$ cat config.mk
export PLATFORM = asap7
export DESIGN_NAME = rr_arb_mux_flat
export DESIGN_NICKNAME = d
export VERILOG_FILES = /design/src/rtl/rr_arb_mux_if.sv /design/src/rtl/rr_arb_mux.sv /design/src/flat_wrapper.sv
export SDC_FILE = /design/constraint.sdc
export NUM_CORES = 1
export LEC_CHECK = 0
export ABC_CLOCK_PERIOD_IN_PS = 200
export BUFFER_PORTS_ARGS = -buffer_cell BUFx4_ASAP7_75t_R
export CAP_MARGIN = 10
export CORE_AREA = 1 1 5.1 5.3
export CORNER = BC
export DETAILED_ROUTE_END_ITERATION = 7
export DIE_AREA = 0 0 6.1 6.3
export GPL_ROUTABILITY_DRIVEN = 0
export MAX_ROUTING_LAYER = M5
export PLACE_DENSITY = 0.78
export SLEW_MARGIN = 20
export SYNTH_ARGS = -nofsm -noshare
export SYNTH_HDL_FRONTEND = slang
export SYNTH_SLANG_ARGS = --single-unit
$ cat constraint.sdc
# times in ps, capacitances in fF
create_clock -name clk -period 200 [get_ports clk]
set_clock_uncertainty 10 [all_clocks]
set_input_delay 10 -clock clk [delete_from_list [all_inputs] [get_ports clk]]
set_output_delay 10 -clock clk [all_outputs]
set_load 5 [all_outputs]
$ cat src/rtl/rr_arb_mux_if.sv
// Bundles the arbiter's per-channel input handshake and its single registered output channel.
// Both sides use valid/ready: an item moves on a rising edge where valid and ready are both high;
// valid never waits for ready, and ready may depend combinationally on valid.
interface rr_arb_mux_if #(
   parameter int p_nbits   = 1,
   parameter int p_ninputs = 4,
   localparam int c_selbits = $clog2(p_ninputs)
);
   logic [p_ninputs-1:0]         in_val;
   logic [p_ninputs-1:0]         in_rdy;
   logic [p_ninputs*p_nbits-1:0] in_data;
   logic                         out_val;
   logic                         out_rdy;
   logic [p_nbits-1:0]           out_data;
   logic [c_selbits-1:0]         out_sel;

   modport master (
      output in_val, in_data, out_rdy,
      input  in_rdy, out_val, out_data, out_sel
   );

   modport slave (
      input  in_val, in_data, out_rdy,
      output in_rdy, out_val, out_data, out_sel
   );
endinterface

$ cat src/rtl/rr_arb_mux.sv
// N-way arbiter feeding one output register; round-robin or fixed-priority grant,
// full throughput when the consumer keeps out_rdy high.
module rr_arb_mux #(
   parameter int p_nbits   = 1,
   parameter int p_ninputs = 4,
   parameter int p_rr      = 1,
   localparam int c_selbits = $clog2(p_ninputs)
) (
   input  logic                 clk,
   input  logic                 rst,
   rr_arb_mux_if.slave          bus,
   output logic [c_selbits-1:0] ptr_o
);

   localparam logic [c_selbits-1:0] c_one = 1;

   generate
      if (!(p_ninputs == 2 || p_ninputs == 4 || p_ninputs == 8)) begin : g_bad_ninputs
         $error("rr_arb_mux: p_ninputs must be 2, 4 or 8");
      end
      if (p_nbits < 1 || p_nbits > 64) begin : g_bad_nbits
         $error("rr_arb_mux: p_nbits must be 1..64");
      end
   endgenerate

   logic                 out_val_q, out_val_d;
   logic [p_nbits-1:0]   out_data_q, out_data_d;
   logic [c_selbits-1:0] out_sel_q, out_sel_d;
   logic [c_selbits-1:0] ptr_q, ptr_d;

   logic [p_ninputs-1:0] grant;
   logic [c_selbits-1:0] gnt_idx;
   logic [c_selbits-1:0] cand;
   logic                 found;
   logic [p_nbits-1:0]   data_mux;
   logic                 can_load;
   logic                 xfer;

   // Search starts at ptr and wraps naturally because p_ninputs is a power of two.
   always_comb begin
      grant   = '0;
      gnt_idx = '0;
      cand    = '0;
      found   = 1'b0;
      for (int k = 0; k < p_ninputs; k++) begin
         cand = ptr_q + c_selbits'(k);
         if (!found && bus.in_val[cand]) begin
            found   = 1'b1;
            gnt_idx = cand;
         end
      end
      grant[gnt_idx] = found;
   end

   always_comb begin
      data_mux = '0;
      for (int i = 0; i < p_ninputs; i++) begin
         if (grant[i]) data_mux = bus.in_data[i*p_nbits +: p_nbits];
      end
   end

   assign can_load   = !out_val_q || bus.out_rdy;
   assign xfer       = found && can_load && !rst;
   assign bus.in_rdy = grant & {p_ninputs{can_load && !rst}};

   always_comb begin
      out_val_d  = out_val_q;
      out_data_d = out_data_q;
      out_sel_d  = out_sel_q;
      ptr_d      = ptr_q;
      if (xfer) begin
         out_val_d  = 1'b1;
         out_data_d = data_mux;
         out_sel_d  = gnt_idx;
         if (p_rr != 0) ptr_d = gnt_idx + c_one;
      end else if (bus.out_rdy) begin
         out_val_d = 1'b0;
      end
   end

   always_ff @(posedge clk) begin
      if (rst) begin
         out_val_q  <= 1'b0;
         out_data_q <= '0;
         out_sel_q  <= '0;
         ptr_q      <= '0;
      end else begin
         out_val_q  <= out_val_d;
         out_data_q <= out_data_d;
         out_sel_q  <= out_sel_d;
         ptr_q      <= ptr_d;
      end
   end

   assign bus.out_val  = out_val_q;
   assign bus.out_data = out_data_q;
   assign bus.out_sel  = out_sel_q;
   assign ptr_o        = ptr_q;

endmodule

$ cat src/flat_wrapper.sv
// flat-port wrapper written by rule: the top's interface ports become plain ports
module rr_arb_mux_flat 
#(
   parameter int p_nbits   = 1,
   parameter int p_ninputs = 4,
   parameter int p_rr      = 1,
   localparam int c_selbits = $clog2(p_ninputs)
)
  (clk, rst, ptr_o, bus_in_val, bus_in_data, bus_out_rdy, bus_in_rdy, bus_out_val, bus_out_data, bus_out_sel);
  rr_arb_mux_if #(.p_nbits(p_nbits), .p_ninputs(p_ninputs)) bus_i ();
  input  logic clk;
  input  logic rst;
  output logic [c_selbits-1:0] ptr_o;
  input wire logic [$bits(bus_i.in_val)-1:0] bus_in_val;
  input wire logic [$bits(bus_i.in_data)-1:0] bus_in_data;
  input wire logic [$bits(bus_i.out_rdy)-1:0] bus_out_rdy;
  output wire logic [$bits(bus_i.in_rdy)-1:0] bus_in_rdy;
  output wire logic [$bits(bus_i.out_val)-1:0] bus_out_val;
  output wire logic [$bits(bus_i.out_data)-1:0] bus_out_data;
  output wire logic [$bits(bus_i.out_sel)-1:0] bus_out_sel;
  assign bus_i.in_val = bus_in_val;
  assign bus_i.in_data = bus_in_data;
  assign bus_i.out_rdy = bus_out_rdy;
  assign bus_in_rdy = bus_i.in_rdy;
  assign bus_out_val = bus_i.out_val;
  assign bus_out_data = bus_i.out_data;
  assign bus_out_sel = bus_i.out_sel;
  rr_arb_mux #(.p_nbits(p_nbits), .p_ninputs(p_ninputs), .p_rr(p_rr)) u_core (.clk(clk), .rst(rst), .bus(bus_i), .ptr_o(ptr_o));
endmodule
# Word level (Yosys, flattened, before mapping)
# Index checks and enable logic that the tools add are counted.
# word_totals
wordCells,54
inputBits,11
out_inout_bits,10
reg_bits,6
# op_classes
mux,24
addsub,4
reduce_logical,14
n_lt_le_gt_ge,6
bitwise,2
# ops
operator,n
"2-bit by 3-bit less-than comparator with 1-bit output, second input constant",5
1-bit 2-to-1 mux,15
4-bit AND,2
1-bit binary-select mux with 2-bit select,4
2-bit 2-to-1 mux,4
1-bit logical AND,7
1-bit logical NOT,5
"2-bit by 1-bit adder with 2-bit output, second input constant",2
"2-bit adder, second input constant",2
1-bit demux with 2-bit select,1
"2-bit by 1-bit >= comparator with 1-bit output, second input constant",1
2-bit nonzero test,1
1-bit logical OR,1

# Logic depth before layout (Yosys ltp)
# Gate-level depths: netlist of run 1.
# logic_depth
ltp_word,21
mapped_depth,6

# Least setup slack after synthesis of run 1
# Ideal clock, no wire load.
# synth_path
kind,flip-flop to flip-flop
from,"register u_core.ptr_q[1], in the netlist u_core.ptr_o[1]"
to,"register u_core.out_data_q, in the netlist u_core.bus.out_data"
period_less_slack_ps,204.0
stages_incl_launch_ff,7
t_required_ps,174.7
slack_ps,-4.0
arrival_time_ps,178.7
cell_sequence,DFFHQNx1 > INVx2 > AND3x1 > AOI221x1 > OR4x2 > OAI21x1 > AO221x2
# synth_between
elab_chain_len,21
elab_cells_between_ends,37
# synth_lines
item,line,rtl
"start, declared",rr_arb_mux.sv:29,"logic [c_selbits-1:0] ptr_q, ptr_d;"
"start signal, assigned",rr_arb_mux.sv:91,ptr_q <= ptr_d;
branches (longest 21 deep; another with 2-bit by 3-bit less-than comparator with 1-bit output),--,
"end signal, assigned",rr_arb_mux.sv:89,out_data_q <= out_data_d;
"end, declared",rr_arb_mux.sv:27,"logic [p_nbits-1:0] out_data_q, out_data_d;"
# Several ways; the timed one is not identified. The select of a mux whose other input is x is not followed.
# A chain may end at the register's enable or synchronous reset.

# Worst setup path in the final report of run 1
# Same ends and word-level chain as after synthesis.

==> results of run 1 <==
## registers in the layout (all words and copies together) (netlist names)
signal and count:
u_core.ptr_o 2, u_core.bus.out_val 1, u_core.bus.out_data 1, u_core.bus.out_sel 2
## how the worst max path moves through the flow
stage / from / end / slack [ps]
floorplan: u_core.ptr_o[1] / u_core.bus.out_data / -4
global placement: u_core.ptr_o[1] / u_core.bus.out_data / -0.3
detailed placement: u_core.ptr_o[1] / u_core.bus.out_data / -3
CTS: u_core.ptr_o[1] / bus_in_rdy[1] / 0.7
global route: u_core.ptr_o[1] / u_core.bus.out_data / -0.7
finish: u_core.ptr_o[1] / u_core.bus.out_data / 5
## metal layers
layer | part of all wire | global-route usage | up-vias
M1 | - | - | 249
M2 | 0.40 | 0.100 | 294
M3 | 0.44 | 0.0862 | 29
M4 | 0.10 | 0.0241 | 10
M5 | 0.044 | 0.0250 | 0
M6 | 0 | - | 0
M7 | 0 | - | -
## cell type report
cell class | instances | share of cell area
multi-input combinational | 36 | 0.373
timing repair buffer | 29 | 0.284
sequential | 6 | 0.175
tap | 30 | 0.0875
inverter | 13 | 0.0583
clock buffer | 3 | 0.0219
## repair_timing
| action | CTS | global route |
|---|---|---|
| pin swaps | 1 | 1 |
| hold buffers | 3 | 0 |
| cloned | 0 | 0 |
| hold endpoints to repair | 3 | 0 |
| setup buffers | 4 | 1 |
| setup endpoints to repair | 4 | 5 |
| gates resized for setup | 0 | 3 |
## worst min-delay path, delay by kind of cell
| kind | cells | cell delay [ps] |
|---|---|---|
| AO/OA/AOI/OAI | 1 | 17 |
| buffers and inverters | 1 | 15 |
| AND/OR/NAND/NOR | 1 | 8 |
## placed cells by master, fill, tap and decap left out, types with 2 or more instances in the layout
cell type and instances:
BUFx3_ASAP7_75t_R 6, OA211x2_ASAP7_75t_R 2, BUFx4_ASAP7_75t_R 18, AND2x2_ASAP7_75t_R 6
AND3x1_ASAP7_75t_R 3, AO21x1_ASAP7_75t_R 6, OA21x2_ASAP7_75t_R 5, BUFx2_ASAP7_75t_R 6
NOR2x1_ASAP7_75t_R 4, OAI21x1_ASAP7_75t_R 2, INVx1_ASAP7_75t_R 12, DFFHQNx1_ASAP7_75t_R 6
## cell families after synthesis
| logic type | share of synthesized area |
|---|---|
| flops | 0.288 |
| buf+inv | 0.0962 |
| compound gates | 0.337 |
| xor+xnor | 0.0264 |
| simple gates | 0.252 |
## synth_stat cells
cell	instances
NAND2x1_ASAP7_75t_R	1
OAI21x1_ASAP7_75t_R	2
OA21x2_ASAP7_75t_R	5
AO221x2_ASAP7_75t_R	1
INVx2_ASAP7_75t_R	1
INVx1_ASAP7_75t_R	12
AO21x1_ASAP7_75t_R	6
NOR2x1_ASAP7_75t_R	4
OR3x1_ASAP7_75t_R	1
AND2x2_ASAP7_75t_R	6
DFFHQNx1_ASAP7_75t_R	6
AOI211x1_ASAP7_75t_R	1
OR4x2_ASAP7_75t_R	1
AND3x1_ASAP7_75t_R	3
XNOR2x2_ASAP7_75t_R	1
AOI221x1_ASAP7_75t_R	1
OA211x2_ASAP7_75t_R	2
OR4x1_ASAP7_75t_R	1
## power by group through the flow
stage          Clock (uW)  Sequential, uW  Combinational, uW
3_5_place_dp            0            58.8               74.7
2_1_floorplan           0            58.1               49.7
4_1_cts              35.7            57.1               82.6
5_1_grt              37.5            57.4               87.4
3_3_place_gp            0            58.6               74.5
6_report             35.4            57.1               84.2
## per-stage QoR
stage | hold WS (ps) | util | setup slack [ps]
6_report | 2.97 | 0.610 | 4.66
5_1_grt | 3.78 | 0.610 | -0.718
4_1_cts | 2.89 | 0.601 | 0.667
3_5_place_dp | 14.8 | 0.553 | -2.68
3_3_place_gp | 14.8 | 0.553 | -0.279
2_1_floorplan | -4.74 | - | -3.96
==> impl_results.html, run 1 <==
<table>
<tr><th>Metric</th><th>Value</th></tr>
<tr><th colspan="2">Setup path</th></tr>
<tr><td>Cell family contributing the most delay on the critical path</td><td>compound AO/OA/AOI/OAI gates</td></tr>
<tr><td>Reg2reg setup slack</td><td>5 ps</td></tr>
<tr><td>CP Data Arrival Time</td><td>208 ps</td></tr>
<tr><td>Critical path fanouts, max</td><td>4</td></tr>
<tr><td>Stage delay of the slowest cell on the critical path</td><td>43 ps</td></tr>
<tr><td>Number of cells on the worst reg-to-reg path</td><td>8</td></tr>
<tr><td>WS Path Type</td><td>reg2reg</td></tr>
<tr><td>Required time at the endpoint of the critical path</td><td>213 ps</td></tr>
<tr><td>Endpoint of the most critical register-to-register path</td><td>u_core.bus.out_data</td></tr>
<tr><td>Stages on the worst setup path</td><td>8</td></tr>
<tr><td>Sequence of cells on the critical path</td><td>BUFx3, AO21x1, AOI221x1, BUFx3, BUFx3, AND2x2, OA21x2, AO221x2</td></tr>
<tr><td>Most used cell, CP</td><td>BUFx3_ASAP7_75t_R</td></tr>
<tr><td>Start of the worst register-to-register path</td><td>u_core.ptr_o[1]</td></tr>
<tr><td>Combined buffer and inverter count along the critical path</td><td>3</td></tr>
<tr><td>Kind of launch point of the worst setup path</td><td>flop</td></tr>
<tr><td>Critical-path cell with the highest stage delay</td><td>DFFHQNx1_ASAP7_75t_R</td></tr>
<tr><td>Crit end category</td><td>flop</td></tr>
<tr><th colspan="2">Run</th></tr>
<tr><td>Max_cap viols</td><td>0</td></tr>
<tr><th colspan="2">Pwr</th></tr>
<tr><td>Switching power</td><td>58.9 uW</td></tr>
<tr><td>Internal Power</td><td>118 uW</td></tr>
<tr><td>Total power divided by cell area</td><td>17,700 mW/mm^2</td></tr>
<tr><td>Worst IR drop on VDD</td><td>3.14 mV</td></tr>
<tr><td>Relative contribution of sequential cells to total power</td><td>0.323</td></tr>
<tr><td>Part of the power in combinational logic</td><td>0.477</td></tr>
<tr><td>Clock network power share</td><td>0.201</td></tr>
<tr><td>Overall power after layout</td><td>177 uW</td></tr>
<tr><td>Leakage power</td><td>0.00609 uW</td></tr>
<tr><td>Proportion of total power due to net switching</td><td>0.333</td></tr>
<tr><th colspan="2">CTS</th></tr>
<tr><td>CTS sink cnt</td><td>6</td></tr>
<tr><td>Clock Root Buffer</td><td>BUFx2_ASAP7_75t_R</td></tr>
<tr><td>Clock-pin slew of the registers on the worst-case setup and hold paths</td><td>9 ps</td></tr>
<tr><td>Max Buffers Root-to-Sink</td><td>2</td></tr>
<tr><td>CTS tree</td><td>built</td></tr>
<tr><td>H-tree depth reported by CTS</td><td>1</td></tr>
<tr><td>Clk Latency, worst-skew pair</td><td>26 ps</td></tr>
<tr><td>Clock buffers created by TritonCTS</td><td>3</td></tr>
<tr><th colspan="2">Synthesis</th></tr>
<tr><td>Syn_nets</td><td>66</td></tr>
<tr><td>Sequential-to-total area share from yosys stat</td><td>0.288</td></tr>
<tr><td>Area share of the leading cell type in the synthesized netlist</td><td>0.288</td></tr>
<tr><td>Average cell area after synthesis</td><td>0.110 um^2</td></tr>
<tr><td>Dominant cells by area after synthesis</td><td>DFFHQNx1_ASAP7_75t_R, AND2x2_ASAP7_75t_R, AO21x1_ASAP7_75t_R</td></tr>
<tr><td>Cell Area, Synth</td><td>6.07 um^2</td></tr>
<tr><td>Cell type contributing the most total cell area after synthesis</td><td>DFFHQNx1_ASAP7_75t_R</td></tr>
<tr><td>Number of synthesized register bits</td><td>6</td></tr>
<tr><td>Gate count after technology mapping</td><td>55</td></tr>
<tr><td>Yosys synthesis warning count</td><td>1</td></tr>
<tr><td>Number of distinct library cells after synthesis</td><td>18</td></tr>
<tr><th colspan="2">Placed design</th></tr>
<tr><td>Port buffer count</td><td>20</td></tr>
<tr><td>Post-DP HPWL</td><td>115 um</td></tr>
<tr><td>DP Cell Count</td><td>106</td></tr>
<tr><td>Placed Area</td><td>9.07 um^2</td></tr>
<tr><th colspan="2">Routing</th></tr>
<tr><td>Number of design-rule violations left by the first detailed-router iteration</td><td>11</td></tr>
<tr><td>Length of routed M4 wiring</td><td>14 um</td></tr>
<tr><td>M2 WL</td><td>54 um</td></tr>
<tr><td>Vias per std cell</td><td>4.97</td></tr>
<tr><td>Sum of routed wire length over all layers</td><td>135 um</td></tr>
<tr><td>Wire length on M3</td><td>59 um</td></tr>
<tr><td>Count of vias placed by the detailed router</td><td>582</td></tr>
<tr><td>Post-route DRC violation count</td><td>0</td></tr>
<tr><td>Initial DRT Pass Iterations</td><td>2</td></tr>
<tr><td>Residual antenna-violating net count after detailed routing</td><td>0</td></tr>
<tr><td>Post-detailed-route wirelength per cell</td><td>1.15 um</td></tr>
<tr><th colspan="2">STA</th></tr>
<tr><td>Setup violation total in the final timing report</td><td>0</td></tr>
<tr><td>Pins Over Slew Limit</td><td>0</td></tr>
<tr><td>Fmax achieved</td><td>5120 MHz</td></tr>
<tr><td>Share of the clock period used by the worst path after layout</td><td>0.977</td></tr>
<tr><td>Setup Total Neg Slack</td><td>0 ps</td></tr>
<tr><td>Unrepaired setup endpoints after global routing</td><td>true</td></tr>
<tr><td>Post-layout min period</td><td>195 ps</td></tr>
<tr><td>Relative max-transition margin</td><td>0.884</td></tr>
<tr><td>Final-report hold violation count</td><td>0</td></tr>
<tr><td>Worst Tran Pin Value</td><td>37.2 ps</td></tr>
<tr><th colspan="2">Outcome</th></tr>
<tr><td>Run status</td><td>complete, no violations</td></tr>
<tr><th colspan="2">Finish</th></tr>
<tr><td>Synth-to-Final Area Change</td><td>64.9%</td></tr>
<tr><td>Ant. Diodes</td><td>0</td></tr>
<tr><td>Share of layout cells above drive strength 1</td><td>0.563</td></tr>
<tr><td>Final design instance area without fill</td><td>10.0 um^2</td></tr>
<tr><td>Final standard cell count with taps included and fillers excluded</td><td>117</td></tr>
<tr><td>Area used by sequential logic in the layout</td><td>1.75 um^2</td></tr>
<tr><td>Number of nets in the layout</td><td>100</td></tr>
<tr><td>Multi-input gate area</td><td>3.73 um^2</td></tr>
<tr><td>Fillcell total</td><td>94</td></tr>
<tr><th colspan="2">Floorplan</th></tr>
<tr><td>Die area</td><td>38.4 um^2</td></tr>
<tr><td>Area of the core</td><td>16.4 um^2</td></tr>
<tr><td>Die H</td><td>6.30 um</td></tr>
<tr><td>Top-level I/O count</td><td>21</td></tr>
<tr><td>Die width</td><td>6.10 um</td></tr>
<tr><td>Number of core rows</td><td>15</td></tr>
<tr><td>Initial cell density of the core</td><td>0.370</td></tr>
<tr><th colspan="2">Worst hold path</th></tr>
<tr><td>Start point of the worst min-delay path</td><td>bus_out_rdy</td></tr>
<tr><td>Min-Delay Endpoint</td><td>u_core.bus.out_val</td></tr>
<tr><td>Instance count along the most critical hold path</td><td>3</td></tr>
<tr><td>Worst hold-check path type</td><td>in2reg</td></tr>
<tr><th colspan="2">Global route</th></tr>
<tr><td>GRT Resource Usage Total</td><td>0.0621</td></tr>
<tr><td>Number of global-route vias before repair</td><td>572</td></tr>
<tr><td>First-pass GRT wire length</td><td>231 um</td></tr>
<tr><td>Global-route congestion overflow total</td><td>0</td></tr>
<tr><td>Maximum number of pins on one net before global-route repair</td><td>6</td></tr>
</table>
Power figures use the tool's default switching activity.
==> run 2: changes to the inputs <==
--- a/config.mk
+++ b/config.mk
@@ -17,2 +17,3 @@
 export PLACE_DENSITY = 0.78
+export RECOVER_POWER = 50
 export SLEW_MARGIN = 20
--- a/constraint.sdc
+++ b/constraint.sdc
@@ -5,2 +5,2 @@
 set_output_delay 10 -clock clk [all_outputs]
-set_load 5 [all_outputs]
+set_load 2 [all_outputs]
==> impl_results.html, run 2 (synthesized netlist as in run 1, its figures left out) <==
<table>
<tr><th>Metric</th><th>Value</th></tr>
<tr><th colspan="2">Outcome</th></tr>
<tr><td>Run status</td><td>finished with violations (was complete, no violations)</td></tr>
<tr><td>Violations in the final reports</td><td>negative setup slack</td></tr>
<tr><th colspan="2">CTS</th></tr>
<tr><td>Max Buffers Root-to-Sink</td><td>2 (unchanged)</td></tr>
<tr><td>Clock Root Buffer</td><td>BUFx2_ASAP7_75t_R (unchanged)</td></tr>
<tr><td>Clk Latency, worst-skew pair</td><td>26 ps (about the same)</td></tr>
<tr><td>CTS sink cnt</td><td>6 (unchanged)</td></tr>
<tr><td>Clock buffers created by TritonCTS</td><td>3 (unchanged)</td></tr>
<tr><td>H-tree depth reported by CTS</td><td>1 (unchanged)</td></tr>
<tr><td>Clock-pin slew of the registers on the worst-case setup and hold paths</td><td>9 ps (about the same)</td></tr>
<tr><td>CTS tree</td><td>built (unchanged)</td></tr>
<tr><th colspan="2">Setup path</th></tr>
<tr><td>Start of the worst register-to-register path</td><td>u_core.ptr_o[1] (unchanged)</td></tr>
<tr><td>Endpoint of the most critical register-to-register path</td><td>u_core.bus.out_data (unchanged)</td></tr>
<tr><td>Reg2reg setup slack</td><td>0.1 ps (was 5 ps)</td></tr>
<tr><td>Critical path fanouts, max</td><td>5 (was 4)</td></tr>
<tr><td>Required time at the endpoint of the critical path</td><td>180 ps (was 213 ps)</td></tr>
<tr><td>Number of cells on the worst reg-to-reg path</td><td>8 (unchanged)</td></tr>
<tr><td>Kind of launch point of the worst setup path</td><td>flop (unchanged)</td></tr>
<tr><td>CP Data Arrival Time</td><td>185 ps (was 208 ps)</td></tr>
<tr><td>WS Path Type</td><td>reg2out (was reg2reg)</td></tr>
<tr><td>Crit end category</td><td>primary output (was flop)</td></tr>
<tr><th colspan="2">STA</th></tr>
<tr><td>Post-layout min period</td><td>205 ps (was 195 ps)</td></tr>
<tr><td>Final-report hold violation count</td><td>0 (unchanged)</td></tr>
<tr><td>Worst Tran Pin Value</td><td>26.8 ps (was 37.2 ps)</td></tr>
<tr><td>Share of the clock period used by the worst path after layout</td><td>1.03 (was 0.977)</td></tr>
<tr><td>Unrepaired setup endpoints after global routing</td><td>true (unchanged)</td></tr>
<tr><td>Final Hold Slack</td><td>1.29 ps (was 2.97 ps)</td></tr>
<tr><td>Setup violation total in the final timing report</td><td>4 (was 0)</td></tr>
<tr><td>Setup WS post-layout</td><td>-5.17 ps (was 4.66 ps)</td></tr>
<tr><td>Pins Over Slew Limit</td><td>0 (unchanged)</td></tr>
<tr><td>Relative max-transition margin</td><td>0.916 (was 0.884)</td></tr>
<tr><td>Fmax achieved</td><td>4870 MHz (was 5120 MHz)</td></tr>
<tr><th colspan="2">Floorplan</th></tr>
<tr><td>Die H</td><td>6.30 um (unchanged)</td></tr>
<tr><td>Die area</td><td>38.4 um^2 (unchanged)</td></tr>
<tr><td>Top-level I/O count</td><td>21 (unchanged)</td></tr>
<tr><td>Die width</td><td>6.10 um (unchanged)</td></tr>
<tr><td>Area of the core</td><td>16.4 um^2 (unchanged)</td></tr>
<tr><td>Number of core rows</td><td>15 (unchanged)</td></tr>
<tr><td>Initial cell density of the core</td><td>0.370 (unchanged)</td></tr>
<tr><th colspan="2">Worst hold path</th></tr>
<tr><td>Start point of the worst min-delay path</td><td>bus_out_rdy (unchanged)</td></tr>
<tr><td>Min-Delay Endpoint</td><td>u_core.bus.out_val (unchanged)</td></tr>
<tr><td>Instance count along the most critical hold path</td><td>3 (unchanged)</td></tr>
<tr><td>Worst hold-check path type</td><td>in2reg (unchanged)</td></tr>
<tr><th colspan="2">Finish</th></tr>
<tr><td>Number of nets in the layout</td><td>101 (was 100)</td></tr>
<tr><td>Share of layout cells above drive strength 1</td><td>0.591 (was 0.563)</td></tr>
<tr><td>Most frequent standard cell in the layout excluding fill and tap cells</td><td>BUFx4_ASAP7_75t_R (unchanged)</td></tr>
<tr><td>Final design instance area without fill</td><td>10.2 um^2 (was 10.0 um^2)</td></tr>
<tr><td>Ant. Diodes</td><td>0 (unchanged)</td></tr>
<tr><td>Synth-to-Final Area Change</td><td>68.5% (was 64.9%)</td></tr>
<tr><td>Most frequent cells in the layout</td><td>BUFx4_ASAP7_75t_R, INVx1_ASAP7_75t_R, BUFx3_ASAP7_75t_R (was BUFx4_ASAP7_75t_R, INVx1_ASAP7_75t_R)</td></tr>
<tr><td>Final standard cell count with taps included and fillers excluded</td><td>118 (was 117)</td></tr>
<tr><th colspan="2">Placed design</th></tr>
<tr><td>DP Cell Count</td><td>108 (was 106)</td></tr>
<tr><td>Worst-case setup slack after placement</td><td>8.50 ps (was -2.68 ps)</td></tr>
<tr><td>Port buffer count</td><td>20 (unchanged)</td></tr>
<tr><td>Placed Area</td><td>9.24 um^2 (was 9.07 um^2)</td></tr>
<tr><td>Post-DP HPWL</td><td>115 um (about the same)</td></tr>
<tr><th colspan="2">Global route</th></tr>
<tr><td>GRT Resource Usage Total</td><td>0.0649 (was 0.0621)</td></tr>
<tr><td>Global-route congestion overflow total</td><td>0 (unchanged)</td></tr>
<tr><td>Maximum number of pins on one net before global-route repair</td><td>6 (unchanged)</td></tr>
<tr><td>First-pass GRT wire length</td><td>237 um (was 231 um)</td></tr>
<tr><td>Number of global-route vias before repair</td><td>580 (was 572)</td></tr>
<tr><th colspan="2">Pwr</th></tr>
<tr><td>Total power divided by cell area</td><td>17,000 mW/mm^2 (was 17,700 mW/mm^2)</td></tr>
<tr><td>Leakage power</td><td>0.00632 uW (was 0.00609 uW)</td></tr>
<tr><td>Worst IR drop on VDD</td><td>3.46 mV (was 3.14 mV)</td></tr>
<tr><td>Overall power after layout</td><td>174 uW (was 177 uW)</td></tr>
<tr><th colspan="2">Routing</th></tr>
<tr><td>Count of vias placed by the detailed router</td><td>603 (was 582)</td></tr>
<tr><td>Sum of routed wire length over all layers</td><td>146 um (was 135 um)</td></tr>
<tr><td>Number of design-rule violations left by the first detailed-router iteration</td><td>6 (was 11)</td></tr>
<tr><td>Post-detailed-route wirelength per cell</td><td>1.24 um (was 1.15 um)</td></tr>
<tr><td>Initial DRT Pass Iterations</td><td>2 (unchanged)</td></tr>
<tr><td>Post-route DRC violation count</td><td>0 (unchanged)</td></tr>
<tr><td>Residual antenna-violating net count after detailed routing</td><td>0 (unchanged)</td></tr>
<tr><td>Vias per std cell</td><td>5.11 (was 4.97)</td></tr>
<tr><th colspan="2">Run</th></tr>
<tr><td>Max_cap viols</td><td>0 (unchanged)</td></tr>
</table>
run 2: through the flow:
| step | TNS, ps | util |
|---|---|---|
| floorplan | 0 | - |
| global placement | 0 | 0.564 |
| detailed placement | 0 | 0.564 |
| CTS | -13.5 | 0.618 |
| global route | -37.6 | 0.623 |
| finish | -14.5 | 0.623 |
run 2: worst max path at each step:
stage | depth (start not counted) | slack [ps] | end | from
2_1_floorplan | 6 | 3 | u_core.bus.out_data | u_core.ptr_o[1]
3_3_place_gp | 7 | 12 | u_core.bus.out_data | u_core.ptr_o[1]
3_5_place_dp | 7 | 9 | bus_in_rdy[0] | u_core.ptr_o[1]
4_1_cts | 7 | -5 | bus_in_rdy[2] | u_core.ptr_o[1]
5_1_grt | 7 | -10 | bus_in_rdy[2] | u_core.ptr_o[1]
6_report | 7 | -5 | bus_in_rdy[2] | u_core.ptr_o[1]
run 2: routing by layer:
metal,part of all wire,wire [um],vias to the layer above,track usage
M1,-,-,251,-
M5,0.034,5,0,0.0261
M7,0,0,-,-
M4,0.096,14,10,0.0218
M6,0,0,0,-
M3,0.43,63,33,0.0895
M2,0.43,63,309,0.109
run 2: layout make-up:
class	count	area, um^2
timing repair buffer	30	2.99
multi-input combinational	36	3.79
clock buffer	3	0.219
inverter	13	0.583
tap	30	0.875
fill	90	6.18
sequential	6	1.76
run 2: critical path: stages (launching register included):
cell and delay [ps]:
DFFHQNx2_ASAP7_75t_R 48, AND2x2_ASAP7_75t_R 19, AO21x1_ASAP7_75t_R 16, AOI221x1_ASAP7_75t_R 15, BUFx3_ASAP7_75t_R 20, NOR2x2_ASAP7_75t_R 9, AND2x2_ASAP7_75t_R 17, BUFx6f_ASAP7_75t_R 12
run 2: repair_timing:
| item | in CTS | in global routing |
|---|---|---|
| gates resized for setup | 8 | 0 |
| endpoints found under the setup margin | 4 | 5 |
| setup buffers | 3 | 1 |
| hold buffers | 3 | 0 |
| hold endpoints to repair | 3 | 0 |
| pin swaps | 3 | 1 |
run 2: where the power goes:
part | internal [uW] | total (uW) | switching [uW]
Combinational | 47.7 | 81.0 | 33.3
Sequential | 52.7 | 56.7 | 4.04
Clock | 19.9 | 36.1 | 16.1
Total | 120 | 174 | 53.5
